**src/rtl/audio_pkg.sv**
```systemverilog
// audio_pkg: shared scheduler state type and default sample width
package audio_pkg;
  localparam int AUDIO_DATA_WIDTH = 32;
  typedef enum logic [2:0] {
    IDLE    = 3'd0,
    ISSUE_L = 3'd1,
    ISSUE_R = 3'd2,
    WAIT_L  = 3'd3,
    WAIT_R  = 3'd4,
    DONE    = 3'd5
  } state_t;
endpackage

```
**src/rtl/sat_counter.sv**
```systemverilog
// sat_counter: event counter that sticks at all-ones instead of wrapping
module sat_counter #(
  parameter int WIDTH = 16
) (
  input  logic             clk,
  input  logic             rst,
  input  logic             increment,
  output logic [WIDTH-1:0] count
);
  logic [WIDTH-1:0] count_q, count_d;
  // bump unless already saturated
  always_comb count_d = (increment && !(&count_q)) ? count_q + WIDTH'(1) : count_q;
  // count register
  always_ff @(posedge clk or posedge rst)
    if (rst) count_q <= '0;
    else count_q <= count_d;
  assign count = count_q;
endmodule

```
**src/rtl/stereo_op_scheduler.sv**
```systemverilog
// stereo_op_scheduler: time-shares one float operator across a left/right sample pair
module stereo_op_scheduler import audio_pkg::*; #(
  parameter int DATA_WIDTH     = AUDIO_DATA_WIDTH,
  parameter int TIMEOUT_CYCLES = 64,
  parameter int DROP_CNT_WIDTH = 16
) (
  input  logic                      i_clock,
  input  logic                      i_reset,
  input  logic [DATA_WIDTH-1:0]     i_data_left,
  input  logic [DATA_WIDTH-1:0]     i_data_right,
  input  logic                      i_data_valid,
  output logic                      o_op_valid,
  output logic [DATA_WIDTH-1:0]     o_op_data,
  input  logic                      i_res_valid,
  input  logic [DATA_WIDTH-1:0]     i_res_data,
  output logic [DATA_WIDTH-1:0]     o_data_left,
  output logic [DATA_WIDTH-1:0]     o_data_right,
  output logic                      o_data_valid,
  output logic                      o_busy,
  output logic                      o_error,
  input  logic                      i_clear_error,
  output logic [DROP_CNT_WIDTH-1:0] o_drop_count
);
  localparam int TW = $clog2(TIMEOUT_CYCLES + 1);
  state_t                state_q, state_d;
  logic [DATA_WIDTH-1:0] op_data_q, op_data_d;
  logic [DATA_WIDTH-1:0] right_in_q, right_in_d;
  logic [DATA_WIDTH-1:0] cap_l_q, cap_l_d;
  logic [DATA_WIDTH-1:0] out_l_q, out_l_d;
  logic [DATA_WIDTH-1:0] out_r_q, out_r_d;
  logic [TW-1:0]         tmo_q, tmo_d;
  logic                  error_q, error_d;
  logic                  waiting, timeout, drop;
  // sequencing: the left operand is loaded straight into the operand register on accept,
  // the right one is parked until ISSUE_L; results are taken in issue order
  always_comb begin
    waiting    = state_q == WAIT_L || state_q == WAIT_R;
    timeout    = waiting && !i_res_valid && tmo_q == TW'(TIMEOUT_CYCLES - 1);
    drop       = i_data_valid && state_q != IDLE && state_q != DONE;
    error_d    = timeout || (error_q && !i_clear_error);
    state_d    = state_q;
    op_data_d  = op_data_q;
    right_in_d = right_in_q;
    cap_l_d    = cap_l_q;
    out_l_d    = out_l_q;
    out_r_d    = out_r_q;
    tmo_d      = waiting ? tmo_q + TW'(1) : '0;
    case (state_q)
      IDLE, DONE: begin
        state_d    = i_data_valid ? ISSUE_L : IDLE;
        op_data_d  = i_data_valid ? i_data_left : op_data_q;
        right_in_d = i_data_valid ? i_data_right : right_in_q;
      end
      ISSUE_L: begin
        state_d   = ISSUE_R;
        op_data_d = right_in_q;
      end
      ISSUE_R: begin
        state_d = i_res_valid ? WAIT_R : WAIT_L;
        cap_l_d = i_res_valid ? i_res_data : cap_l_q;
      end
      WAIT_L: begin
        state_d = i_res_valid ? WAIT_R : timeout ? IDLE : WAIT_L;
        cap_l_d = i_res_valid ? i_res_data : cap_l_q;
        tmo_d   = i_res_valid ? '0 : tmo_q + TW'(1);
      end
      WAIT_R: begin
        state_d = i_res_valid ? DONE : timeout ? IDLE : WAIT_R;
        out_l_d = i_res_valid ? cap_l_q : out_l_q;
        out_r_d = i_res_valid ? i_res_data : out_r_q;
        tmo_d   = i_res_valid ? '0 : tmo_q + TW'(1);
      end
      default: state_d = IDLE;
    endcase
  end
  // state, data and status registers
  always_ff @(posedge i_clock or posedge i_reset)
    if (i_reset) begin
      state_q    <= IDLE;
      op_data_q  <= '0;
      right_in_q <= '0;
      cap_l_q    <= '0;
      out_l_q    <= '0;
      out_r_q    <= '0;
      tmo_q      <= '0;
      error_q    <= 1'b0;
    end else begin
      state_q    <= state_d;
      op_data_q  <= op_data_d;
      right_in_q <= right_in_d;
      cap_l_q    <= cap_l_d;
      out_l_q    <= out_l_d;
      out_r_q    <= out_r_d;
      tmo_q      <= tmo_d;
      error_q    <= error_d;
    end
  sat_counter #(.WIDTH(DROP_CNT_WIDTH)) u_drop_cnt (
    .clk      (i_clock),
    .rst      (i_reset),
    .increment(drop),
    .count    (o_drop_count)
  );
  assign o_op_valid   = state_q == ISSUE_L || state_q == ISSUE_R;
  assign o_op_data    = op_data_q;
  assign o_data_left  = out_l_q;
  assign o_data_right = out_r_q;
  assign o_data_valid = state_q == DONE;
  assign o_busy       = state_q != IDLE;
  assign o_error      = error_q;
endmodule

```
**config.mk**
```make
export PLATFORM = asap7
export DESIGN_NAME = stereo_op_scheduler
export DESIGN_NICKNAME = d
export VERILOG_FILES = /design/src/rtl/audio_pkg.sv /design/src/rtl/sat_counter.sv /design/src/rtl/stereo_op_scheduler.sv
export SDC_FILE = /design/constraint.sdc
export NUM_CORES = 1
export LEC_CHECK = 0
export BUFFER_PORTS_ARGS = -buffer_cell BUFx4_ASAP7_75t_R
export CELL_PAD_IN_SITES_DETAIL_PLACEMENT = 0
export CELL_PAD_IN_SITES_GLOBAL_PLACEMENT = 1
export CORE_MARGIN = 2
export CORE_UTILIZATION = 48
export CORNER = TC
export DETAILED_ROUTE_END_ITERATION = 8
export HOLD_SLACK_MARGIN = 8.0
export PLACE_DENSITY = 0.86
export SYNTH_ARGS = -nofsm -noshare
export SYNTH_HDL_FRONTEND = slang
export SYNTH_SLANG_ARGS = --single-unit
```
**constraint.sdc**
```tcl
# times in ps, capacitances in fF
create_clock -name i_clock -period 1450 [get_ports i_clock]
set_input_delay 217.5 -clock i_clock [delete_from_list [all_inputs] [get_ports i_clock]]
set_output_delay 217.5 -clock i_clock [all_outputs]
set_load 3 [all_outputs]
```
Yosys cells after proc, flatten, opt, wreduce, memory -nomap -nowiden
Cells that the tools add are included.
Storage, ports and cells
  output and inout bits: 116
  register bits: 187
Operators by class
  reduce and logical (&&, ||, !) cells: 23
  mux-type cells: 12
  eq/ne operators: 8
  add/sub/neg operators: 2
Operators by type and width (number)
  32-bit one-hot mux with 2 select lines: 1
  32-bit 2-to-1 mux: 1
  7-bit 2-to-1 mux: 3
  16-bit by 1-bit adder with 16-bit output, second input constant: 1
  16-bit AND reduction: 1
  3-bit one-hot mux with 5 select lines: 1
  3-bit 2-to-1 mux: 4
  2-bit AND reduction: 4
  7-bit by 1-bit adder with 7-bit output, second input constant: 1
  7-bit by 6-bit equality test with 1-bit output, second input constant: 1
  3-bit by 2-bit equality test with 1-bit output, second input constant: 2
  3-bit equality test, second input constant: 2
  1-bit logical AND: 6
  2-bit OR reduction: 3
  3-bit by 1-bit equality test with 1-bit output, second input constant: 1
  1-bit logical NOT: 3
  3-bit logical NOT: 1
  1-bit logical OR: 3
  3-bit != test, second input constant: 1
  3-bit nonzero test: 1
  2-bit 2-to-1 mux: 1
  2-bit != test, second input constant: 1
  2-bit nonzero test: 1
  1-bit 2-to-1 mux: 1

Logic depth before layout (Yosys ltp)
Gate-level depths: netlist of the first run.
  depth in word-level cells: 7
  mapped depth: 7
  gate-level depth less buffers: 4

Cells and area by module
A second synthesis of the first run with hierarchy kept.
Unflattened totals
  cell total of the unflattened synthesis: 805
  area total of the unflattened synthesis: 123.930 µm²
Modules (own cells, without submodules)
  stereo_op_scheduler: cells each 715, instances 1, area each 110.895 µm²
  sat_counter: cells each 90, instances 1, area each 13.035 µm²

Worst setup path before layout of the first run
Ideal clock, no wire load.
  path kind: input port to flip-flop
  from: input i_res_valid
  to: register cap_l_q[6]
  stages: 6
  buffers on the path: 2
  arrival time: 354.9 ps
  data required time: 1431.2 ps
  path slack: 1076.2 ps
  cells stage by stage: INVx1 > OR3x1 > BUFx3 > BUFx3 > NAND2x1 > OA21x2
On the way
  longest elaborated chain between the ends: 1
Ends and longest elaborated chain
  start: declaration: RTL line stereo_op_scheduler.sv:14  | input logic i_res_valid,
  2-bit AND reduction (no line)
  end signal: assignment: RTL line stereo_op_scheduler.sv:91  | cap_l_q <= cap_l_d;
  end: declaration: RTL line stereo_op_scheduler.sv:28  | logic [DATA_WIDTH-1:0] cap_l_q, cap_l_d;
No other way between the ends.
A chain may end at the register's enable or synchronous reset.

Worst setup path in the final report of the first run
  from: input i_data_valid
  to: register op_data_q[17], in the netlist o_op_data[17]
On the way
  longest elaborated chain between the ends: 2
Ends and longest elaborated chain
  start: declaration: RTL line stereo_op_scheduler.sv:11  | input logic i_data_valid,
  2-bit != test (no line)
  2-bit AND reduction (no line)
  end signal: assignment: RTL line stereo_op_scheduler.sv:89  | op_data_q <= op_data_d;
  end: declaration: RTL line stereo_op_scheduler.sv:26  | logic [DATA_WIDTH-1:0] op_data_q, op_data_d;
No other way between the ends.

==> impl_metrics.json, run 1 <==
{
  "status": "completed",
  "syn_to_final_growth_pct": 29.3,
  "vdd_ir_drop_max_mv": 1.80,
  "maxCapViolCount": 0,
  "rsz0062_at_grt": "no",
  "dpl.hpwl_um": 2000,
  "pre_cts_slack_ps": 833,
  "synth_cells": 833,
  "wl_m2_um": 1030,
  "synthArstFlopShare_pct": 100,
  "fp-row-count": 59,
  "final_nets": 1313,
  "critPathMaxFanout": 65,
  "ctsHoldBuffers": 0,
  "dr_wl_m4_um": 362,
  "drtPass1Iterations": 4,
  "vias": 8551,
  "insertedDiodeCount": 0,
  "gp_congestion": 0.528,
  "synth_ff_type": "DFFASRHQNx1",
  "design.die.area_um2": 408,
  "p_leak_uw": 0.114,
  "gr-usage-all-layers_pct": 8.16,
  "clk_pin_slew_ps": 20,
  "min_period_ps": 547,
  "overflow": 0,
  "synth_seq_cells": 187,
  "slew_violations": 0,
  "skew_ps": 6.87,
  "cts_buffers": 17,
  "slew-limit-headroom_pct": 21.6,
  "arrival_ps": 605,
  "yosysWarnings": 1,
  "cts_setup_buffers": 0,
  "routedWlPerCell_um": 2.07,
  "setup_tns_ps": 0,
  "fin_crit_sh_pct": 37.7,
  "finalHoldViolCount": 0,
  "initial_core_util_pct": 49.0,
  "final_antenna_net_count": 0,
  "drive_gt1_share_pct": 38.6,
  "fin_cells": 1343,
  "grt_pass1_vias": 7706,
  "tritoncts": "built",
  "die_height_um": 20.2,
  "dp_cells": 1311,
  "worstMarginPinSlew_ps": 251,
  "m3_length_um": 1250,
  "grt_pass1_wl_um": 4310,
  "viasPerCell": 6.37,
  "htree_levels": 4,
  "first_iter_violations": 319,
  "power.total_uw": 841,
  "syn_area_um2": 126,
  "clk_latency_ps": 88,
  "cts.sink_count": 187,
  "port_buffers": 216,
  "cts-resized-gates": 0,
  "setup_violations": 0,
  "drc": 0,
  "end_kind": "flip-flop",
  "clk_path_buf_depth": 2,
  "cts-root-buf": "BUFx4",
  "worstSetupPathType": "in2reg",
  "required_ps": 1507,
  "critPathLaunchType": "input pin",
  "ys_seq_area_share_pct": 56.2,
  "cellPowerDensity_mw_per_mm2": 5160,
  "hp-class": "reg2reg",
  "num_io_pins": 217,
  "drt-total-wl_um": 2780,
  "fin_ws_ps": 903,
  "avgSynthCellArea_um2": 0.151,
  "core_area_um2": 257,
  "clock.fmax_mhz": 1830,
  "grt_max_degree": 122,
  "die_x_um": 20.2,
  "synthDistinctLibCells": 27
}
cell families after synthesis:
kind of cell           count (synthesis)  share of synthesized area (%)
AO/OA/AOI/OAI                        234                           19.4
XOR/XNOR                              19                           2.48
buffers and inverters                202                           8.39
flip-flops                           187                           56.2
other                                  1                         0.0347
AND/OR/NAND/NOR                      190                           13.5
area by class of cell:
| class | count | area, um^2 |
|---|---|---|
| inverter | 154 | 6.78 |
| fill | 1412 | 94.3 |
| clock buffer | 18 | 3.57 |
| multi-input combinational | 443 | 44.5 |
| tap | 118 | 3.44 |
| sequential | 187 | 70.9 |
| tie | 187 | 8.18 |
| timing repair buffer | 222 | 22.6 |
| clock inverter | 14 | 2.93 |
path summary, 6_finish.rpt:
path / start / to / slack, ps / depth (start not counted)
max: i_data_valid / o_op_data[17] / 903 / 6
min: right_in_q[0] / o_op_data[0] / 53 / 1
max reg2reg: state_q[1] / o_op_data[16] / 947 / 5
min reg2reg: right_in_q[0] / o_op_data[0] / 53 / 1
max in group asynchronous: i_reset / o_data_left[24] / 1101 / 3
min in group asynchronous: i_reset / right_in_q[24] / 162 / 2
worst max-delay path, cell delays in order:
cell	delay (ps)
BUFx4	20
AND2x2	64
NAND2x2	85
BUFx3	83
OA211x2	69
AOI21x1	14
through the flow:
stage / utilization (%) / hold WS [ps] / area [um^2]
2_1_floorplan: - / 58.3 / 134
3_3_place_gp: 60.8 / 59.0 / 156
3_5_place_dp: 60.8 / 59.4 / 156
4_1_cts: 63.4 / 53.9 / 163
5_1_grt: 63.4 / 54.9 / 163
6_report: 63.4 / 53.3 / 163
cells in the mapped netlist (all sizes together) (8+ instances only):
cell	count	area [um^2]
AND3	9	0.787
OR3	14	1.22
OR2	35	3.06
NAND2	102	8.98
OA21	129	13.2
DFFASRHQN	187	70.9
OA211	32	3.73
OR4	8	0.816
BUF	48	3.83
INV	154	6.74
AO21	35	3.06
XNOR2	16	2.64
AOI21	35	4.08
metal layers:
| layer | share of wire (%) | up-vias | track usage (%) |
|---|---|---|---|
| M5 | 5.0 | 2 | 2.62 |
| M2 | 37 | 4718 | 18.0 |
| M4 | 13 | 127 | 4.94 |
| M6 | 0 | 0 | 0 |
| M7 | 0 | - | 0 |
| M1 | - | 3194 | - |
| M3 | 45 | 510 | 14.9 |
sequential cells by signal, summed over array words and instances, names as in the netlist:
name              cells
o_data_right         32
tmo_q                 7
cap_l_q              32
state_q               3
right_in_q           32
o_op_data            32
u_drop_cnt.count     16
o_data_left          32
o_error               1
cells in the final DEF, fill, tap and decap left out, types with 7 or more instances in the layout:
master	n
BUFx4	217
DFFASRHQNx1	187
TIEHIx1	187
INVx1	153
OA21x2	129
NAND2x1	101
AO21x1	35
AOI21x1	35
OR2x2	35
OA211x2	32
BUFx10	17
OR3x1	14
XNOR2x2	11
AND3x1	9
OR4x1	8
AND2x2	7
NOR2x1	7
report_power, final:
part	switching [uW]	total, uW	internal [uW]	leakage (uW)
combinational	195	405	211	0.0714
sequential	46.6	309	263	0.0347
clock	67.6	127	58.9	0.00770
Power figures use the tool's default switching activity.
==> run 2: changes to the inputs <==
--- a/config.mk
+++ b/config.mk
@@ -9,11 +9,11 @@
 export CELL_PAD_IN_SITES_DETAIL_PLACEMENT = 0
 export CELL_PAD_IN_SITES_GLOBAL_PLACEMENT = 1
 export CORE_MARGIN = 2
-export CORE_UTILIZATION = 48
+export CORE_UTILIZATION = 44
 export CORNER = TC
 export DETAILED_ROUTE_END_ITERATION = 8
 export HOLD_SLACK_MARGIN = 8.0
-export PLACE_DENSITY = 0.86
+export PLACE_DENSITY = 0.79
 export SYNTH_ARGS = -nofsm -noshare
 export SYNTH_HDL_FRONTEND = slang
 export SYNTH_SLANG_ARGS = --single-unit
==> constraint.sdc (replaced) <==
# times in ps, capacitances in fF
create_clock -name i_clock -period 520 [get_ports i_clock]
set_input_delay 78 -clock i_clock [delete_from_list [all_inputs] [get_ports i_clock]]
set_output_delay 78 -clock i_clock [all_outputs]
set_load 3 [all_outputs]
==> impl_metrics.json, run 2 (same netlist as run 1, synthesis figures left out) <==
{
  "status": "completed",
  "fin_crit_sh_pct": 68.4,
  "cts-resized-gates": 0,
  "htree_levels": 4,
  "design.die.area_um2": 438,
  "hp-class": "in2reg",
  "required_ps": 442,
  "clock.fmax_mhz": 2810,
  "whs_path_depth": 2,
  "end_kind": "output port",
  "die_height_um": 20.9,
  "final_cell_area_um2": 163,
  "final_nets": 1319,
  "drt-total-wl_um": 2800,
  "finalHoldViolCount": 0,
  "setup_tns_ps": 0,
  "dr_wl_m4_um": 374,
  "insertedDiodeCount": 0,
  "cts-root-buf": "BUFx4",
  "first_iter_violations": 276,
  "worstMarginPinSlew_ps": 279,
  "min_period_ps": 356,
  "critPathMaxFanout": 12,
  "arrival_ps": 278,
  "core_area_um2": 282,
  "wl_m2_um": 1070,
  "p_leak_uw": 0.115,
  "whs_endpoint": "right_in_q[19]",
  "num_io_pins": 217,
  "drive_gt1_share_pct": 38.9,
  "tritoncts": "built",
  "overflow": 0,
  "cellPowerDensity_mw_per_mm2": 14300,
  "initial_core_util_pct": 44.7,
  "drtPass1Iterations": 3,
  "placed_area_um2": 157,
  "worstSetupPathType": "reg2out",
  "routedWlPerCell_um": 2.07,
  "slew-limit-headroom_pct": 12.9,
  "rsz0062_at_grt": "no",
  "dp_cells": 1323,
  "setup_violations": 0,
  "gr-usage-all-layers_pct": 7.77,
  "clk_pin_slew_ps": 22,
  "viasPerCell": 6.36,
  "reg2reg_from": "state_q[2]",
  "cts.sink_count": 187,
  "hp-start": "i_data_right[19]",
  "slew_violations": 0,
  "grt_pass1_vias": 7734,
  "m3_length_um": 1230,
  "ctsHoldBuffers": 0,
  "cts_buffers": 17,
  "port_buffers": 216,
  "gp_congestion": 0.538,
  "clk_path_buf_depth": 2,
  "fp-row-count": 62,
  "die_x_um": 20.9,
  "grt_pass1_wl_um": 4320,
  "final_cell_mix": "BUFx4 (217), DFFASRHQNx1 (187), TIEHIx1 (187), INVx1 (153), OA21x2 (129)",
  "syn_to_final_growth_pct": 29.5,
  "rrSetupSlack_ps": 176,
  "clk_latency_ps": 88,
  "final_common_cell": "BUFx4",
  "worst_r2r_path_depth": 4,
  "skew_ps": 6.76,
  "cts_setup_buffers": 0,
  "grt_max_degree": 109,
  "drc": 0,
  "fin_cells": 1355,
  "final_antenna_net_count": 0,
  "maxCapViolCount": 0,
  "vias": 8621,
  "vdd_ir_drop_max_mv": 5.62,
  "dpl.hpwl_um": 2030,
  "r2r_end": "o_op_data[5]",
  "critPathLaunchType": "flip-flop"
}
## run 2: worst max-delay path by stage
stage,startpoint,to,slack [ps],depth (start not counted)
after floorplan,i_reset,cap_l_q[0],195,1
after global placement,state_q[1],o_data_right[25],182,4
after detailed placement,state_q[2],o_op_data[5],178,4
after CTS,state_q[1],o_op_valid,159,3
after global routing,state_q[1],o_op_valid,153,3
final,state_q[1],o_op_valid,164,3
## run 2: final cells by class
| type | count | area [um^2] |
|---|---|---|
| tie cells | 187 | 8.18 |
| multi-input cells | 443 | 44.5 |
| flip-flops and latches | 187 | 70.9 |
| clock inverters | 11 | 1.88 |
| repair buffers | 228 | 23.4 |
| fillers | 1531 | 119 |
| inverters | 154 | 6.79 |
| clock buffers | 21 | 3.99 |
| well taps | 124 | 3.62 |
## run 2: stage by stage
stage	hold WS, ps	utilization [%]	total power [uW]	worst slack, ps
finish	17.4	57.9	2340	164
global route	12.4	57.9	2430	153
CTS	15.8	57.9	2360	159
detailed placement	59.7	55.8	2020	178
global placement	59.2	55.8	2010	182
floorplan	58.3	-	1700	195
## run 2: metal layers
layer	share of wire, %	GRT usage (%)
M4	13	5.04
M3	44	13.8
M5	4.5	2.45
M7	0	0
M2	38	17.3
M6	0	0
## run 2: report_power, final
part	switching, uW	total, uW	internal (uW)
clock network	172	344	172
logic	544	1140	591
registers	129	863	733
## run 2: critical path: stages (launching register included)
cell	delay, ps
DFFASRHQNx1	96
XOR2x2	50
AND2x2	20
BUFx4	26
==> run 3: changes to the inputs <==
--- a/config.mk
+++ b/config.mk
@@ -9,11 +9,11 @@
 export CELL_PAD_IN_SITES_DETAIL_PLACEMENT = 0
 export CELL_PAD_IN_SITES_GLOBAL_PLACEMENT = 1
 export CORE_MARGIN = 2
-export CORE_UTILIZATION = 44
+export CORE_UTILIZATION = 40
 export CORNER = TC
 export DETAILED_ROUTE_END_ITERATION = 8
 export HOLD_SLACK_MARGIN = 8.0
-export PLACE_DENSITY = 0.79
+export PLACE_DENSITY = 0.76
 export SYNTH_ARGS = -nofsm -noshare
 export SYNTH_HDL_FRONTEND = slang
 export SYNTH_SLANG_ARGS = --single-unit
==> constraint.sdc (replaced) <==
# times in ps, capacitances in fF
create_clock -name i_clock -period 318 [get_ports i_clock]
set_input_delay 47.7 -clock i_clock [delete_from_list [all_inputs] [get_ports i_clock]]
set_output_delay 47.7 -clock i_clock [all_outputs]
set_load 3 [all_outputs]
==> impl_metrics.json, run 3 (same netlist as run 1, synthesis figures left out) <==
{
  "finalHoldViolCount": 0,
  "viasPerCell": 6.12,
  "die_x_um": 21.8,
  "maxCapViolCount": 0,
  "tritoncts": "built",
  "wl_m2_um": 1190,
  "clk_path_buf_depth": 2,
  "fin_ws_ps": 11.6,
  "grt_pass1_wl_um": 4740,
  "whs_path_depth": 4,
  "routedWlPerCell_um": 1.95,
  "setup_tns_ps": 0,
  "hp-start": "i_res_valid",
  "overflow": 0,
  "die_height_um": 21.8,
  "critPathMaxFanout": 8,
  "dp_cells": 1340,
  "vdd_ir_drop_max_mv": 5.98,
  "drtPass1Iterations": 4,
  "hp-class": "in2reg",
  "initial_core_util_pct": 40.7,
  "drc": 0,
  "first_iter_violations": 214,
  "final_nets": 1498,
  "m3_length_um": 1390,
  "worstMarginPinSlew_ps": 106,
  "insertedDiodeCount": 0,
  "final_antenna_net_count": 0,
  "cts.sink_count": 187,
  "pre_cts_slack_ps": 36.7,
  "cts_buffers": 17,
  "reg2reg_from": "state_q[2]",
  "drive_gt1_share_pct": 46.7,
  "end_kind": "output port",
  "slew_violations": 0,
  "vias": 9421,
  "fin_crit_sh_pct": 96.4,
  "fp-row-count": 65,
  "fin_cells": 1540,
  "grt_pass1_vias": 8696,
  "final_cell_mix": "BUFx4 (217), DFFASRHQNx1 (187), TIEHIx1 (187), BUFx2 (165), INVx1 (153)",
  "htree_levels": 4,
  "clk_pin_slew_ps": 18,
  "rrSetupSlack_ps": 30,
  "clock.fmax_mhz": 3260,
  "skew_ps": 6.24,
  "min_period_ps": 306,
  "setup_violations": 0,
  "finalHoldWorstSlack_ps": 13.6,
  "required_ps": 270,
  "dpl.hpwl_um": 2140,
  "final_common_cell": "BUFx4",
  "status": "completed",
  "port_buffers": 216,
  "slew-limit-headroom_pct": 66.8,
  "final_core_util_pct": 57.2,
  "worst_r2r_path_depth": 6,
  "rsz0062_at_grt": "no",
  "arrival_ps": 259,
  "design.die.area_um2": 473,
  "gp_congestion": 0.554,
  "whs_endpoint": "state_q[2]",
  "p_leak_uw": 0.129,
  "dr_wl_m4_um": 323,
  "gr-usage-all-layers_pct": 7.69,
  "worstSetupPathType": "reg2out",
  "drt-total-wl_um": 3010,
  "num_io_pins": 217,
  "grt_max_degree": 51,
  "syn_to_final_growth_pct": 40.7,
  "clk_latency_ps": 88,
  "cts-root-buf": "BUFx4",
  "critPathLaunchType": "flip-flop",
  "core_area_um2": 310,
  "cellPowerDensity_mw_per_mm2": 22000,
  "r2r_end": "cap_l_q[21]"
}
[run 3: changes by cell type in the layout (fill, tap and decap cells not counted), sizes merged]
cell	change
BUF	+176
CKINVDC	+1
INV	+2
[run 3: how the worst max path moves through the flow]
stage	start	cells past startpoint	endpoint
after detailed placement	state_q[1]	5	o_op_data[7]
after CTS	state_q[2]	4	o_data_valid
after floorplan	i_reset	1	cap_l_q[0]
after global placement	state_q[1]	5	o_op_data[7]
final	state_q[0]	4	o_op_valid
after global routing	state_q[0]	4	o_op_valid
[run 3: stage by stage]
step | total power, uW | area (um^2)
floorplan | 2780 | 134
global placement | 3320 | 159
detailed placement | 3330 | 159
CTS | 3930 | 177
global route | 4050 | 177
finish | 3900 | 177
[run 3: area by class of cell]
| cell class | count | area, um^2 |
|---|---|---|
| fill | 1594 | 133 |
| sequential | 187 | 70.9 |
| multi-input combinational | 443 | 44.5 |
| timing repair buffer | 407 | 37.2 |
| tie | 187 | 8.18 |
| inverter | 154 | 6.79 |
| tap | 130 | 3.79 |
| clock buffer | 18 | 3.57 |
| clock inverter | 14 | 2.41 |
[run 3: timing repair]
| item | CTS | global route |
|---|---|---|
| setup endpoints to repair | 2 | 1 |
| setup buffers | 2 | 1 |
| hold buffers | 165 | 0 |
| hold endpoints to repair | 177 | 0 |
| resized for setup | 0 | 0 |
| pin swaps | 0 | 0 |
[run 3: power by group]
part           switching, uW  leakage [uW]  internal [uW]
logic                    922        0.0873           1020
clock network            296       0.00731            262
registers                202        0.0347           1200
total                   1420         0.129           2480
[run 3: critical path, cell delays in order (launching register included)]
cell and delay, ps:
DFFASRHQNx1 61, BUFx3 30, XOR2x2 34, AND2x2 20, BUFx4 26
[run 3: per-layer routing]
layer | vias up | track usage (%) | part of all wire (%)
M7 | - | 0 | 0
M6 | 0 | 0 | 0
M5 | 0 | 2.13 | 3.6
M4 | 123 | 3.80 | 11
M3 | 518 | 14.3 | 46
M2 | 5216 | 17.6 | 39
M1 | 3564 | - | -
